==> src/rtl/axil_cmd_master_if.sv <==
// AXI4-Lite bus bundle between the command master and the PL register responder.
// The master modport is the initiator side; slave is the responder side.
interface axil_cmd_master_if;
  logic [31:0] awaddr;
  logic [2:0]  awprot;
  logic        awvalid;
  logic        awready;
  logic [31:0] wdata;
  logic [3:0]  wstrb;
  logic        wvalid;
  logic        wready;
  logic [1:0]  bresp;
  logic        bvalid;
  logic        bready;
  logic [31:0] araddr;
  logic [2:0]  arprot;
  logic        arvalid;
  logic        arready;
  logic [31:0] rdata;
  logic [1:0]  rresp;
  logic        rvalid;
  logic        rready;

  modport master (
    output awaddr, awprot, awvalid,
    input  awready,
    output wdata, wstrb, wvalid,
    input  wready,
    input  bresp, bvalid,
    output bready,
    output araddr, arprot, arvalid,
    input  arready,
    input  rdata, rresp, rvalid,
    output rready
  );

  modport slave (
    input  awaddr, awprot, awvalid,
    output awready,
    input  wdata, wstrb, wvalid,
    output wready,
    output bresp, bvalid,
    input  bready,
    input  araddr, arprot, arvalid,
    output arready,
    output rdata, rresp, rvalid,
    input  rready
  );
endinterface

==> src/rtl/axil_cmd_master.sv <==
// Single-outstanding AXI4-Lite initiator: turns a cmd/rsp handshake into one
// AXI-Lite write or read, with a cycle timeout that recovers from a silent slave.
module axil_cmd_master #(
  parameter int unsigned TIMEOUT_CYCLES = 1024
) (
  input  logic        ps_clk,
  input  logic        ps_rstn,
  input  logic        cmd_valid,
  output logic        cmd_ready,
  input  logic        cmd_wr,
  input  logic [31:0] cmd_addr,
  input  logic [31:0] cmd_wdata,
  input  logic [3:0]  cmd_wstrb,
  output logic        rsp_valid,
  input  logic        rsp_ready,
  output logic        rsp_wr,
  output logic [31:0] rsp_rdata,
  output logic [1:0]  rsp_resp,
  output logic        rsp_timeout,
  axil_cmd_master_if.master m_axi
);

  localparam int unsigned CW = (TIMEOUT_CYCLES == 0) ? 1 : $clog2(TIMEOUT_CYCLES + 1);
  // Abort fires on the edge where the count would reach TIMEOUT_CYCLES.
  localparam logic [CW-1:0] LIMIT = (TIMEOUT_CYCLES == 0) ? '0 : CW'(TIMEOUT_CYCLES - 1);

  typedef enum logic [2:0] {
    IDLE,
    WR_REQ,
    WR_RESP,
    RD_REQ,
    RD_RESP,
    RSP
  } state_t;

  state_t        state_q, state_d;
  logic [CW-1:0] cnt_q, cnt_d;
  logic [31:0]   addr_q, addr_d;
  logic [31:0]   wdata_q, wdata_d;
  logic [3:0]    wstrb_q, wstrb_d;
  logic          wr_q, wr_d;
  logic          aw_done_q, aw_done_d;
  logic          w_done_q, w_done_d;
  logic          awvalid_q, awvalid_d;
  logic          wvalid_q, wvalid_d;
  logic          bready_q, bready_d;
  logic          arvalid_q, arvalid_d;
  logic          rready_q, rready_d;
  logic          cmd_ready_q, cmd_ready_d;
  logic          rsp_valid_q, rsp_valid_d;
  logic          rsp_wr_q, rsp_wr_d;
  logic [31:0]   rsp_rdata_q, rsp_rdata_d;
  logic [1:0]    rsp_resp_q, rsp_resp_d;
  logic          rsp_timeout_q, rsp_timeout_d;
  logic          tmo_hit;
  logic          abort;

  assign tmo_hit = (TIMEOUT_CYCLES != 0) && (cnt_q == LIMIT);

  always_ff @(posedge ps_clk or negedge ps_rstn) begin
    if (!ps_rstn) begin
      state_q       <= IDLE;
      cnt_q         <= '0;
      addr_q        <= '0;
      wdata_q       <= '0;
      wstrb_q       <= '0;
      wr_q          <= 1'b0;
      aw_done_q     <= 1'b0;
      w_done_q      <= 1'b0;
      awvalid_q     <= 1'b0;
      wvalid_q      <= 1'b0;
      bready_q      <= 1'b0;
      arvalid_q     <= 1'b0;
      rready_q      <= 1'b0;
      cmd_ready_q   <= 1'b0;
      rsp_valid_q   <= 1'b0;
      rsp_wr_q      <= 1'b0;
      rsp_rdata_q   <= '0;
      rsp_resp_q    <= '0;
      rsp_timeout_q <= 1'b0;
    end else begin
      state_q       <= state_d;
      cnt_q         <= cnt_d;
      addr_q        <= addr_d;
      wdata_q       <= wdata_d;
      wstrb_q       <= wstrb_d;
      wr_q          <= wr_d;
      aw_done_q     <= aw_done_d;
      w_done_q      <= w_done_d;
      awvalid_q     <= awvalid_d;
      wvalid_q      <= wvalid_d;
      bready_q      <= bready_d;
      arvalid_q     <= arvalid_d;
      rready_q      <= rready_d;
      cmd_ready_q   <= cmd_ready_d;
      rsp_valid_q   <= rsp_valid_d;
      rsp_wr_q      <= rsp_wr_d;
      rsp_rdata_q   <= rsp_rdata_d;
      rsp_resp_q    <= rsp_resp_d;
      rsp_timeout_q <= rsp_timeout_d;
    end
  end

  always_comb begin
    state_d       = state_q;
    cnt_d         = cnt_q;
    addr_d        = addr_q;
    wdata_d       = wdata_q;
    wstrb_d       = wstrb_q;
    wr_d          = wr_q;
    aw_done_d     = aw_done_q;
    w_done_d      = w_done_q;
    awvalid_d     = awvalid_q;
    wvalid_d      = wvalid_q;
    arvalid_d     = arvalid_q;
    bready_d      = 1'b0;
    rready_d      = 1'b0;
    rsp_valid_d   = rsp_valid_q;
    rsp_wr_d      = rsp_wr_q;
    rsp_rdata_d   = rsp_rdata_q;
    rsp_resp_d    = rsp_resp_q;
    rsp_timeout_d = rsp_timeout_q;
    abort         = 1'b0;

    if (state_q inside {WR_REQ, WR_RESP, RD_REQ, RD_RESP}) begin
      cnt_d = cnt_q + CW'(1);
    end

    unique case (state_q)
      IDLE: begin
        if (cmd_valid && cmd_ready_q) begin
          addr_d  = cmd_addr;
          wdata_d = cmd_wdata;
          wstrb_d = cmd_wstrb;
          wr_d    = cmd_wr;
          cnt_d   = '0;
          if (cmd_wr) begin
            state_d   = WR_REQ;
            aw_done_d = 1'b0;
            w_done_d  = 1'b0;
            awvalid_d = 1'b1;
            wvalid_d  = 1'b1;
          end else begin
            state_d   = RD_REQ;
            arvalid_d = 1'b1;
          end
        end
      end

      WR_REQ: begin
        // AW and W complete independently; each valid falls on its own handshake.
        aw_done_d = aw_done_q | (awvalid_q & m_axi.awready);
        w_done_d  = w_done_q  | (wvalid_q  & m_axi.wready);
        awvalid_d = ~aw_done_d;
        wvalid_d  = ~w_done_d;
        if (aw_done_d && w_done_d) begin
          state_d  = WR_RESP;
          bready_d = 1'b1;
        end else if (tmo_hit) begin
          abort = 1'b1;
        end
      end

      WR_RESP: begin
        if (bready_q && m_axi.bvalid) begin
          state_d       = RSP;
          rsp_valid_d   = 1'b1;
          rsp_wr_d      = 1'b1;
          rsp_rdata_d   = '0;
          rsp_resp_d    = m_axi.bresp;
          rsp_timeout_d = 1'b0;
        end else if (tmo_hit) begin
          abort = 1'b1;
        end else begin
          bready_d = 1'b1;
        end
      end

      RD_REQ: begin
        if (arvalid_q && m_axi.arready) begin
          state_d   = RD_RESP;
          arvalid_d = 1'b0;
          rready_d  = 1'b1;
        end else if (tmo_hit) begin
          abort = 1'b1;
        end
      end

      RD_RESP: begin
        if (rready_q && m_axi.rvalid) begin
          state_d       = RSP;
          rsp_valid_d   = 1'b1;
          rsp_wr_d      = 1'b0;
          rsp_rdata_d   = m_axi.rdata;
          rsp_resp_d    = m_axi.rresp;
          rsp_timeout_d = 1'b0;
        end else if (tmo_hit) begin
          abort = 1'b1;
        end else begin
          rready_d = 1'b1;
        end
      end

      RSP: begin
        if (rsp_ready) begin
          state_d     = IDLE;
          rsp_valid_d = 1'b0;
        end
      end

      default: state_d = IDLE;
    endcase

    // Timeout drops every bus valid/ready at once and reports a SLVERR-style response.
    if (abort) begin
      state_d       = RSP;
      awvalid_d     = 1'b0;
      wvalid_d      = 1'b0;
      arvalid_d     = 1'b0;
      bready_d      = 1'b0;
      rready_d      = 1'b0;
      rsp_valid_d   = 1'b1;
      rsp_wr_d      = wr_q;
      rsp_rdata_d   = '0;
      rsp_resp_d    = 2'b10;
      rsp_timeout_d = 1'b1;
    end

    cmd_ready_d = (state_d == IDLE);
  end

  assign cmd_ready     = cmd_ready_q;
  assign rsp_valid     = rsp_valid_q;
  assign rsp_wr        = rsp_wr_q;
  assign rsp_rdata     = rsp_rdata_q;
  assign rsp_resp      = rsp_resp_q;
  assign rsp_timeout   = rsp_timeout_q;

  assign m_axi.awaddr  = addr_q;
  assign m_axi.awprot  = 3'b000;
  assign m_axi.awvalid = awvalid_q;
  assign m_axi.wdata   = wdata_q;
  assign m_axi.wstrb   = wstrb_q;
  assign m_axi.wvalid  = wvalid_q;
  assign m_axi.bready  = bready_q;
  assign m_axi.araddr  = addr_q;
  assign m_axi.arprot  = 3'b000;
  assign m_axi.arvalid = arvalid_q;
  assign m_axi.rready  = rready_q;

endmodule

==> src/flat_wrapper.sv <==
// flat-port wrapper written by rule: the top's interface ports become plain ports
module axil_cmd_master_flat 
#(
  parameter int unsigned TIMEOUT_CYCLES = 1024
)
  (ps_clk, ps_rstn, cmd_valid, cmd_ready, cmd_wr, cmd_addr, cmd_wdata, cmd_wstrb, rsp_valid, rsp_ready, rsp_wr, rsp_rdata, rsp_resp, rsp_timeout, m_axi_awaddr, m_axi_awprot, m_axi_awvalid, m_axi_awready, m_axi_wdata, m_axi_wstrb, m_axi_wvalid, m_axi_wready, m_axi_bresp, m_axi_bvalid, m_axi_bready, m_axi_araddr, m_axi_arprot, m_axi_arvalid, m_axi_arready, m_axi_rdata, m_axi_rresp, m_axi_rvalid, m_axi_rready);
  axil_cmd_master_if m_axi_i ();
  input  logic ps_clk;
  input  logic ps_rstn;
  input  logic cmd_valid;
  output logic cmd_ready;
  input  logic cmd_wr;
  input  logic [31:0] cmd_addr;
  input  logic [31:0] cmd_wdata;
  input  logic [3:0] cmd_wstrb;
  output logic rsp_valid;
  input  logic rsp_ready;
  output logic rsp_wr;
  output logic [31:0] rsp_rdata;
  output logic [1:0] rsp_resp;
  output logic rsp_timeout;
  output wire logic [$bits(m_axi_i.awaddr)-1:0] m_axi_awaddr;
  output wire logic [$bits(m_axi_i.awprot)-1:0] m_axi_awprot;
  output wire logic [$bits(m_axi_i.awvalid)-1:0] m_axi_awvalid;
  input wire logic [$bits(m_axi_i.awready)-1:0] m_axi_awready;
  output wire logic [$bits(m_axi_i.wdata)-1:0] m_axi_wdata;
  output wire logic [$bits(m_axi_i.wstrb)-1:0] m_axi_wstrb;
  output wire logic [$bits(m_axi_i.wvalid)-1:0] m_axi_wvalid;
  input wire logic [$bits(m_axi_i.wready)-1:0] m_axi_wready;
  input wire logic [$bits(m_axi_i.bresp)-1:0] m_axi_bresp;
  input wire logic [$bits(m_axi_i.bvalid)-1:0] m_axi_bvalid;
  output wire logic [$bits(m_axi_i.bready)-1:0] m_axi_bready;
  output wire logic [$bits(m_axi_i.araddr)-1:0] m_axi_araddr;
  output wire logic [$bits(m_axi_i.arprot)-1:0] m_axi_arprot;
  output wire logic [$bits(m_axi_i.arvalid)-1:0] m_axi_arvalid;
  input wire logic [$bits(m_axi_i.arready)-1:0] m_axi_arready;
  input wire logic [$bits(m_axi_i.rdata)-1:0] m_axi_rdata;
  input wire logic [$bits(m_axi_i.rresp)-1:0] m_axi_rresp;
  input wire logic [$bits(m_axi_i.rvalid)-1:0] m_axi_rvalid;
  output wire logic [$bits(m_axi_i.rready)-1:0] m_axi_rready;
  assign m_axi_awaddr = m_axi_i.awaddr;
  assign m_axi_awprot = m_axi_i.awprot;
  assign m_axi_awvalid = m_axi_i.awvalid;
  assign m_axi_i.awready = m_axi_awready;
  assign m_axi_wdata = m_axi_i.wdata;
  assign m_axi_wstrb = m_axi_i.wstrb;
  assign m_axi_wvalid = m_axi_i.wvalid;
  assign m_axi_i.wready = m_axi_wready;
  assign m_axi_i.bresp = m_axi_bresp;
  assign m_axi_i.bvalid = m_axi_bvalid;
  assign m_axi_bready = m_axi_i.bready;
  assign m_axi_araddr = m_axi_i.araddr;
  assign m_axi_arprot = m_axi_i.arprot;
  assign m_axi_arvalid = m_axi_i.arvalid;
  assign m_axi_i.arready = m_axi_arready;
  assign m_axi_i.rdata = m_axi_rdata;
  assign m_axi_i.rresp = m_axi_rresp;
  assign m_axi_i.rvalid = m_axi_rvalid;
  assign m_axi_rready = m_axi_i.rready;
  axil_cmd_master #(.TIMEOUT_CYCLES(TIMEOUT_CYCLES)) u_core (.ps_clk(ps_clk), .ps_rstn(ps_rstn), .cmd_valid(cmd_valid), .cmd_ready(cmd_ready), .cmd_wr(cmd_wr), .cmd_addr(cmd_addr), .cmd_wdata(cmd_wdata), .cmd_wstrb(cmd_wstrb), .rsp_valid(rsp_valid), .rsp_ready(rsp_ready), .rsp_wr(rsp_wr), .rsp_rdata(rsp_rdata), .rsp_resp(rsp_resp), .rsp_timeout(rsp_timeout), .m_axi(m_axi_i));
endmodule
==> config.mk <==
export PLATFORM = asap7
export DESIGN_NAME = axil_cmd_master_flat
export DESIGN_NICKNAME = d
export VERILOG_FILES = /design/src/rtl/axil_cmd_master_if.sv /design/src/rtl/axil_cmd_master.sv /design/src/flat_wrapper.sv
export SDC_FILE = /design/constraint.sdc
export NUM_CORES = 1
export LEC_CHECK = 0
export ABC_AREA = 0
export BUFFER_PORTS_ARGS = -buffer_cell BUFx4_ASAP7_75t_R
export CORE_ASPECT_RATIO = 1.1
export CORE_MARGIN = 2
export CORE_UTILIZATION = 35
export CORNER = BC
export CTS_CLUSTER_SIZE = 8
export DETAILED_ROUTE_END_ITERATION = 8
export PLACE_DENSITY = 0.7
export REMOVE_ABC_BUFFERS = 1
export SYNTH_ARGS = -nofsm -noshare
export SYNTH_HDL_FRONTEND = slang
export SYNTH_SLANG_ARGS = --single-unit
==> constraint.sdc <==
# times in ps, capacitances in fF
create_clock -name ps_clk -period 580 [get_ports ps_clk]
set_clock_uncertainty 15 [all_clocks]
set_input_delay 116 -clock ps_clk [delete_from_list [all_inputs] [get_ports ps_clk]]
set_output_delay 116 -clock ps_clk [all_outputs]
set_load 1 [all_outputs]
==> results of run 1 <==
-- layout by cell type (no fill, tap or decap), types with 7 or more instances in the layout --
cell,Yosys,layout
NAND2x1,11,11
OR3x1,7,7
DFFASRHQNx1,128,128
AND3x1,9,9
BUFx4,0,257
OA21x2,7,7
AO21x1,74,74
AND2x2,109,109
AO22x1,32,32
INVx1,123,123
BUFx10,0,16
TIEHIx1,1,128
-- metal layers --
layer,GRT usage,vias to the layer above
M5,0.0279,0
M6,0,0
M4,0.0614,133
M2,0.153,3527
M1,-,2459
M7,0,-
M3,0.114,473
-- area by class of cell --
| class | count | area (µm²) | share of cell area |
|---|---|---|---|
| timing repair buffer | 259 | 26.4 | 0.212 |
| tie | 134 | 5.86 | 0.0470 |
| sequential | 128 | 48.5 | 0.389 |
| clock buffer | 19 | 3.78 | 0.0303 |
| inverter | 124 | 5.44 | 0.0436 |
| clock inverter | 13 | 1.43 | 0.0115 |
| multi-input combinational | 301 | 29.6 | 0.238 |
| tap | 122 | 3.56 | 0.0285 |
-- power breakdown --
part           internal, mW  total, mW  switching [mW]
clock network         0.197      0.353           0.156
logic                 0.419      0.733           0.314
registers             0.444      0.498          0.0537
-- logic make-up after synthesis --
family	after synthesis
buffers and inverters	191
and+or+nand+nor	162
AOI/OAI and AO/OA	131
DFF	128
xor gates and xnor gates	8
other	2
-- per-stage QoR --
| step | hold WS, ps | worst slack, ps | util | instance area, µm² |
|---|---|---|---|---|
| after floorplan | 21.9 | 193 | - | 89.4 |
| after global placement | 23.5 | 232 | 0.480 | 119 |
| after detailed placement | 23.7 | 230 | 0.480 | 119 |
| after CTS | 23.9 | 278 | 0.501 | 125 |
| after global routing | 24.7 | 270 | 0.501 | 125 |
| final | 23.9 | 278 | 0.501 | 125 |
-- registers in the layout (all words and copies together), names as in the netlist --
signal and count:
u_core.rsp_resp 2, u_core.aw_done_q 1, u_core.m_axi.araddr 32, u_core.m_axi.wstrb 4, u_core.m_axi.arvalid 1, u_core.m_axi.wdata 32
u_core.rsp_wr 1, u_core.rsp_rdata 32, u_core.m_axi.rready 1, u_core.rsp_timeout 1, u_core.wr_q 1, u_core.m_axi.bready 1
u_core.m_axi.awvalid 1, u_core.state_q 3, u_core.m_axi.wvalid 1, u_core.cmd_ready 1, u_core.cnt_q 11, u_core.rsp_valid 1
u_core.w_done_q 1
-- worst min-delay path by stage --
stage	end	slack (ps)	cells after the start
2_1_floorplan	u_core.aw_done_q$_DFFE_PN0P_	22	1
3_3_place_gp	u_core.w_done_q$_DFFE_PN0P_	24	1
3_5_place_dp	u_core.aw_done_q$_DFFE_PN0P_	24	1
4_1_cts	u_core.aw_done_q$_DFFE_PN0P_	24	1
5_1_grt	u_core.aw_done_q$_DFFE_PN0P_	25	1
6_report	u_core.aw_done_q$_DFFE_PN0P_	24	1
==> flow_metrics.env, run 1 <==
export IMPL_status="complete, but fails checks"
export IMPL_violations="slew limit"
export IMPL_crit_path_end_kind="flop"
export IMPL_start_util=0.356
export IMPL_synthSimpleGateAreaFrac=0.164
export IMPL_critical_path_class="reg2reg"
export IMPL_rsz0062_at_grt="no"
export IMPL_m4_length_um=425
export IMPL_grt_pass1_vias=6148
export IMPL_final_setup_tns_ps=0
export IMPL_ys_flop_type="DFFASRHQNx1"
export IMPL_relSlewSlack=-0.0250
export IMPL_grt_start_max_net_pins=106
export IMPL_hp_class="reg2reg"
export IMPL_vias=6592
export IMPL_cp_startpoint="u_core.state_q[2]$_DFF_PN0_"
export IMPL_drc=0
export IMPL_clockBufferDepth=2
export IMPL_min_period_over_period=0.521
export IMPL_core_area_um2=249
export IMPL_synth_compound_area_frac=0.155
export IMPL_drv_slew=17
export IMPL_die_w_um=19.2
export IMPL_async_flop_share=1.00
export IMPL_ir_drop_mv=3.75
export IMPL_wl_m3_um=914
export IMPL_nFillCells=1270
export IMPL_fin_crit_ps=302
export IMPL_fp_dieArea_um2=397
export IMPL_max_freq_ghz=3.31
export IMPL_routed_wl_um=2340
export IMPL_reg2reg_slack_ps=278
export IMPL_dp_cells=1068
export IMPL_worstPathCellList="INVx1 > XNOR2x2 > OR2x2 > AO31x2 > OA211x2 > AO21x2"
export IMPL_hold_start="u_core.aw_done_q$_DFFE_PN0P_"
export IMPL_cts_num_sinks=128
export IMPL_cts_root_buf="BUFx4"
export IMPL_p_per_area_mw_per_mm2=12700
export IMPL_post_synth_top_area_fraction=0.547
export IMPL_area_delta_synth_final_pct=40.6
export IMPL_path_buf_inv=1
export IMPL_rr_worst_depth=6
export IMPL_cts_setup_buffers=0
export IMPL_cp_top_family="compound AO/OA/AOI/OAI gates"
export IMPL_cts_resized=0
export IMPL_ant_nets=0
export IMPL_dp_hpwl_um=1800
export IMPL_ys_top_cells_by_count="DFFASRHQNx1, INVx1, AND2x2"
export IMPL_drv_cap=0
export IMPL_n_antenna_cell=0
export IMPL_wl_m2_um=861
export IMPL_cts_buffers=17
export IMPL_cp_required_ps=621
export IMPL_clk_latency_ps=61
export IMPL_io_buffers=256
export IMPL_cp_start_kind="flop"
export IMPL_synth_cells=622
export IMPL_synthAdderAreaFrac=0
export IMPL_cp_num_cells=6
export IMPL_cts_hold_buf=0
export IMPL_synth_comb_area_leader="simple AND/OR/NAND/NOR gates"
export IMPL_io_pins=263
export IMPL_place_congestion=0.549
export IMPL_drt_iter0_drc=136
export IMPL_synth_seq_cells=128
export IMPL_yosysWarnings=1
export IMPL_highest_layer="M5"
export IMPL_max_stage_delay_ps=64
export IMPL_grt_total_usage=0.0708
export IMPL_cts_tree="done"
export IMPL_total_power_mw=1.58
export IMPL_grt_pass1_wl_um=3550
export IMPL_yosysSeqAreaShare=0.547
export IMPL_avgSynthCellArea_um2=0.143
export IMPL_globalRouteOverflowTotal=0
export IMPL_path_max_fanout=41
export IMPL_clkSlewWorstSetupHoldPaths_ps=12
export IMPL_cts_max_level=4
export IMPL_drive_above_1_share=0.442
export IMPL_crit_arrival_ps=343
export IMPL_die_h_um=20.7
export IMPL_setup_worst_path_end="u_core.rsp_wr$_DFFE_PN0P_"
export IMPL_r2r_end="u_core.rsp_wr$_DFFE_PN0P_"
export IMPL_stdcell_count=1100
export IMPL_reg2reg_from="u_core.state_q[2]$_DFF_PN0_"
export IMPL_hold_viol=0
export IMPL_synth_most_common_cell="DFFASRHQNx1"
export IMPL_ys_top_cells_by_area="DFFASRHQNx1, AND2x2, AO21x1"
export IMPL_tightest_slew_ps=328
export IMPL_drt_pass1_iterations=4
export IMPL_synth_xor_area_frac=0.0146
export IMPL_setup_violations=0
export IMPL_synth_area_um2=88.6
export IMPL_vias_per_cell=5.99
export IMPL_num_rows=61
export IMPL_fin_nets=1079
export IMPL_yosys_area_top_type="DFFASRHQNx1"
export IMPL_leakage_nw=64.3
export IMPL_post_drt_wl_per_cell_um=2.13
export IMPL_crit_slowest_cell="DFFASRHQNx1"
export IMPL_ys_types=34
No activity file was read; power rests on OpenSTA's default activity.
==> run 2, diff against run 1 <==
--- a/config.mk
+++ b/config.mk
@@ -13,7 +13,7 @@
 export CORNER = BC
 export CTS_CLUSTER_SIZE = 8
 export DETAILED_ROUTE_END_ITERATION = 8
-export PLACE_DENSITY = 0.7
+export PLACE_DENSITY = 0.72
 export REMOVE_ABC_BUFFERS = 1
 export SYNTH_ARGS = -nofsm -noshare
 export SYNTH_HDL_FRONTEND = slang
==> constraint.sdc (replaced) <==
# times in ps, capacitances in fF
create_clock -name ps_clk -period 269 [get_ports ps_clk]
set_clock_uncertainty 15 [all_clocks]
set_input_delay 53.8 -clock ps_clk [delete_from_list [all_inputs] [get_ports ps_clk]]
set_output_delay 53.8 -clock ps_clk [all_outputs]
set_load 1 [all_outputs]
==> flow_metrics.env, run 2 (synthesis gave the netlist of run 1 again) <==
export IMPL_clk_latency_ps=62
export IMPL_num_rows=61
export IMPL_ant_nets=0
export IMPL_cts_num_sinks=128
export IMPL_die_w_um=19.2
export IMPL_drv_slew=0
export IMPL_place_congestion=0.541
export IMPL_drv_cap=0
export IMPL_grt_pass1_vias=6211
export IMPL_vias_per_cell=6.00
export IMPL_critical_path_class="reg2reg"
export IMPL_p_sw_mw=1.09
export IMPL_io_pins=263
export IMPL_pwr_share_clk=0.219
export IMPL_max_stage_delay_ps=58
export IMPL_relSlewSlack=0.507
export IMPL_crit_path_end_kind="flop"
export IMPL_final_common_cell="BUFx4"
export IMPL_routed_wl_um=2390
export IMPL_grt_start_max_net_pins=54
export IMPL_area_delta_synth_final_pct=42.3
export IMPL_start_util=0.356
export IMPL_mostFrequentLayoutCells="BUFx4, DFFASRHQNx1, TIEHIx1"
export IMPL_drt_iter0_drc=132
export IMPL_switching_share=0.317
export IMPL_cts_buffers=17
export IMPL_cts_max_level=4
export IMPL_globalRouteOverflowTotal=0
export IMPL_setup_violations=0
export IMPL_p_comb_frac=0.474
export IMPL_hold_viol=0
export IMPL_grt_pass1_wl_um=3610
export IMPL_drive_above_1_share=0.451
export IMPL_io_buffers=256
export IMPL_wl_m2_um=872
export IMPL_sequentialPowerShare=0.306
export IMPL_crit_slowest_cell="DFFASRHQNx1"
export IMPL_fp_dieArea_um2=397
export IMPL_crit_arrival_ps=291
export IMPL_n_antenna_cell=0
export IMPL_final_util=0.506
export IMPL_intPower_mw=2.36
export IMPL_ir_drop_mv=7.16
export IMPL_max_freq_ghz=3.86
export IMPL_cts_tree="done"
export IMPL_grt_total_usage=0.0726
export IMPL_drt_pass1_iterations=4
export IMPL_core_area_um2=249
export IMPL_status="finished, final reports clean"
export IMPL_fin_nets=1099
export IMPL_final_setup_tns_ps=0
export IMPL_clockBufferDepth=2
export IMPL_rsz0062_at_grt="no"
export IMPL_cts_root_buf="BUFx4"
export IMPL_cp_start_kind="flop"
export IMPL_dp_hpwl_um=1900
export IMPL_post_drt_wl_per_cell_um=2.14
export IMPL_tightest_slew_ps=158
export IMPL_leakage_nw=66.1
export IMPL_vias=6705
export IMPL_min_period_over_period=0.962
export IMPL_m4_length_um=456
export IMPL_cp_required_ps=301
export IMPL_worstPathCellList="INVx1 > XNOR2x2 > OR2x2 > AO31x2 > BUFx6f > AND2x2"
export IMPL_die_h_um=20.7
export IMPL_p_per_area_mw_per_mm2=27400
export IMPL_clkSlewWorstSetupHoldPaths_ps=12
export IMPL_fin_crit_ps=259
export IMPL_wl_m3_um=910
export IMPL_drc=0
export IMPL_path_max_fanout=32
export IMPL_hp_class="in2reg"
## run 2: changes by cell type in the layout (fill, tap and decap cells not counted)
| cell | previous run | this run |
|---|---|---|
| BUFx3 | 2 | 19 |
| INVx5 | 6 | 0 |
| BUFx2 | 0 | 5 |
| BUFx8 | 1 | 5 |
| INVx4 | 4 | 1 |
| CKINVDCx5p33 | 1 | 0 |
| INVx3 | 2 | 3 |
## run 2: final cells by class
class                           instances  area [µm²]
Fill cell                            1252         123
Sequential cell                       128        48.5
Multi-Input combinational cell        301        29.6
Timing Repair Buffer                  279        28.2
Tie cell                              134        5.86
Inverter                              124        5.44
Clock buffer                           25        4.62
Tap cell                              122        3.56
Clock inverter                          4       0.306
## run 2: per-stage QoR
stage | hold slack [ps] | power [mW] | area [µm²] | worst slack (ps) | cells
finish | 5.67 | 3.45 | 126 | 10.2 | 1117
detailed placement | 23.7 | 2.72 | 121 | 18.8 | 1085
global route | 1.09 | 3.59 | 126 | 6.30 | 1117
global placement | 22.7 | 2.71 | 121 | 20.2 | 1085
floorplan | 21.9 | 1.97 | 89.4 | -91.6 | 687
CTS | 0.765 | 3.48 | 126 | 15.5 | 1115
## run 2: path summary, 6_finish.rpt
check                                             start                                 end  slack [ps]  depth (start not counted)
max                         u_core.state_q[2]$_DFF_PN0_    u_core.rsp_rdata[26]$_DFFE_PN0P_          10                          6
min                                         cmd_addr[7]  u_core.m_axi.araddr[7]$_DFFE_PN0P_           6                          3
max reg2reg                 u_core.state_q[2]$_DFF_PN0_    u_core.rsp_rdata[26]$_DFFE_PN0P_          10                          6
min reg2reg                u_core.aw_done_q$_DFFE_PN0P_        u_core.aw_done_q$_DFFE_PN0P_          24                          1
max in group asynchronous                       ps_rstn    u_core.rsp_rdata[11]$_DFFE_PN0P_         148                          4
min in group asynchronous                       ps_rstn     u_core.rsp_rdata[6]$_DFFE_PN0P_           8                          3
## run 2: timing repair
| item | in CTS | in global routing |
|---|---|---|
| endpoints found under the hold margin | 21 | 11 |
| setup endpoints to repair | 0 | 0 |
| hold buffers | 1 | 2 |
| setup buffers | 0 | 0 |
| resized for setup | 0 | 0 |
## run 2: worst max-delay path, delay by kind of cell, from the launching register on
kind                      cells  cell delay, ps
buffers and inverters         2              53
AOI/OAI and AO/OA             1              31
DFF                           1              58
xor gates and xnor gates      1              34
and+or+nand+nor               2              40
## run 2: power groups by stage
stage	Clock [mW]	Combinational [mW]	Sequential [mW]
finish	0.757	1.64	1.06
global route	0.793	1.73	1.07
CTS	0.769	1.65	1.06
detailed placement	0	1.65	1.07
global placement	0	1.64	1.07
floorplan	0	0.902	1.07
## run 2: metal layers
metal  track usage  part of all wire  vias up
M1               -                 -     2495
M2           0.156              0.36     3546
M3           0.115              0.38      530
M4          0.0647              0.19      134
M5          0.0298             0.064        0
M6               0                 0        0
M7               0                 0        -
==> run 3, diff against run 2 <==
--- a/config.mk
+++ b/config.mk
@@ -9,11 +9,11 @@
 export BUFFER_PORTS_ARGS = -buffer_cell BUFx4_ASAP7_75t_R
 export CORE_ASPECT_RATIO = 1.1
 export CORE_MARGIN = 2
-export CORE_UTILIZATION = 35
+export CORE_UTILIZATION = 33
 export CORNER = BC
 export CTS_CLUSTER_SIZE = 8
 export DETAILED_ROUTE_END_ITERATION = 8
-export PLACE_DENSITY = 0.72
+export PLACE_DENSITY = 0.69
 export REMOVE_ABC_BUFFERS = 1
 export SYNTH_ARGS = -nofsm -noshare
 export SYNTH_HDL_FRONTEND = slang
==> flow_metrics.env, run 3 (synthesis gave the netlist of run 1 again) <==
export IMPL_hold_start="cmd_addr[23]"
export IMPL_drv_cap=0
export IMPL_n_antenna_cell=0
export IMPL_hold_viol=0
export IMPL_vias_per_cell=5.92
export IMPL_drt_iter0_drc=127
export IMPL_nFillCells=1335
export IMPL_crit_arrival_ps=293
export IMPL_mostFrequentLayoutCells="BUFx4, DFFASRHQNx1, TIEHIx1"
export IMPL_tightest_slew_ps=155
export IMPL_die_w_um=19.6
export IMPL_routed_wl_um=2400
export IMPL_finalInstanceArea_um2=127
export IMPL_cp_startpoint="u_core.cnt_q[4]$_DFF_PN0_"
export IMPL_hold_depth=3
export IMPL_io_buffers=256
export IMPL_dp_hpwl_um=1900
export IMPL_fp_dieArea_um2=416
export IMPL_globalRoutem4Util=0.0670
export IMPL_path_max_fanout=32
export IMPL_sequentialPowerShare=0.302
export IMPL_switching_share=0.321
export IMPL_p_comb_frac=0.467
export IMPL_ant_nets=0
export IMPL_leakage_nw=66.6
export IMPL_globalRouteOverflowTotal=0
export IMPL_area_delta_synth_final_pct=42.8
export IMPL_hp_class="in2reg"
export IMPL_grt_pass1_vias=6239
export IMPL_max_freq_ghz=3.98
export IMPL_crit_path_end_kind="flop"
export IMPL_cp_required_ps=310
export IMPL_clk_latency_ps=62
export IMPL_fin_crit_ps=251
export IMPL_fin_nets=1094
export IMPL_grt_total_usage=0.0699
export IMPL_cts_root_buf="BUFx4"
export IMPL_reg2reg_from="u_core.cnt_q[4]$_DFF_PN0_"
export IMPL_rr_worst_depth=6
export IMPL_use_m2=0.147
export IMPL_cts_max_level=4
export IMPL_io_pins=263
export IMPL_cts_buffers=17
export IMPL_critical_path_class="reg2reg"
export IMPL_clockBufferDepth=2
export IMPL_clkSlewWorstSetupHoldPaths_ps=12
export IMPL_die_h_um=21.2
export IMPL_p_sw_mw=1.12
export IMPL_status="finished, final reports clean"
export IMPL_drv_slew=0
export IMPL_ir_drop_mv=9.33
export IMPL_cts_num_sinks=128
export IMPL_drt_pass1_iterations=4
export IMPL_grtUsagem3=0.108
export IMPL_placed_area_um2=121
export IMPL_num_rows=63
export IMPL_p_per_area_mw_per_mm2=27600
export IMPL_grt_busiest_layer="M2"
export IMPL_min_period_over_period=0.935
export IMPL_final_common_cell="BUFx4"
export IMPL_core_area_um2=265
export IMPL_cts_tree="done"
export IMPL_post_drt_wl_per_cell_um=2.14
export IMPL_rsz0062_at_grt="no"
export IMPL_cts_setup_buffers=0
export IMPL_cp_start_kind="flop"
export IMPL_intPower_mw=2.37
export IMPL_drc=0
export IMPL_drive_above_1_share=0.450
export IMPL_grt_start_max_net_pins=58
export IMPL_start_util=0.335
export IMPL_grt_pass1_wl_um=3650
export IMPL_holdWs_ps=5.83
export IMPL_vias=6626
export IMPL_pwr_share_clk=0.231
export IMPL_place_congestion=0.551
export IMPL_relSlewSlack=0.515
export IMPL_setup_violations=0
==> run 3: repair_timing <==
action | 4_1_cts | 5_1_grt
endpoints found under the setup margin | 0 | 0
gates resized for setup | 0 | 0
hold endpoints to repair | 5 | 3
hold buffers | 1 | 2
==> run 3: power by group through the flow <==
stage | clock network, mW | logic [mW] | registers (mW)
after floorplan | 0 | 0.902 | 1.07
after global placement | 0 | 1.64 | 1.06
after detailed placement | 0 | 1.64 | 1.07
after CTS | 0.820 | 1.65 | 1.06
after global routing | 0.844 | 1.72 | 1.07
final | 0.807 | 1.63 | 1.05
==> run 3: layout make-up <==
cell class                 count  area (µm²)  area share
sequential                   128        48.5       0.383
multi-input combinational    301        29.6       0.234
timing repair buffer         274        28.1       0.222
tie                          134        5.86      0.0463
inverter                     124        5.44      0.0430
clock buffer                  22        4.48      0.0354
tap                          126        3.67      0.0290
clock inverter                10       0.875     0.00691
==> run 3: final timing paths <==
check	to	slack (ps)
setup / recovery	u_core.rsp_rdata[7]$_DFFE_PN0P_	18
hold / removal	u_core.m_axi.araddr[23]$_DFFE_PN0P_	6
setup reg to reg	u_core.rsp_rdata[7]$_DFFE_PN0P_	18
hold reg to reg	u_core.w_done_q$_DFFE_PN0P_	24
max in group asynchronous	u_core.rsp_rdata[26]$_DFFE_PN0P_	129
min in group asynchronous	u_core.rsp_timeout$_DFFE_PN0P_	10
==> run 3: critical path: stages (launching register included) <==
cell	delay (ps)
DFFASRHQNx1	51
OR5x1	36
OR5x1	39
OR2x2	22
AO31x2	26
BUFx6f	22
AND2x2	24
==> run 3: stage by stage <==
stage	TNS [ps]	worst slack [ps]	total power, mW	cells	util
2_1_floorplan	-3048	-91.6	1.97	687	-
4_1_cts	0	21.6	3.53	1117	0.478
3_3_place_gp	0	28.9	2.70	1084	0.457
5_1_grt	0	11.7	3.63	1119	0.478
6_report	0	17.6	3.49	1119	0.478
3_5_place_dp	0	25.7	2.71	1084	0.457
==> run 3: routing by layer <==
metal	routed length (µm)	vias to the layer above
M7	0	-
M6	0	0
M5	134	2
M4	467	117
M3	914	478
M2	883	3540
M1	-	2489
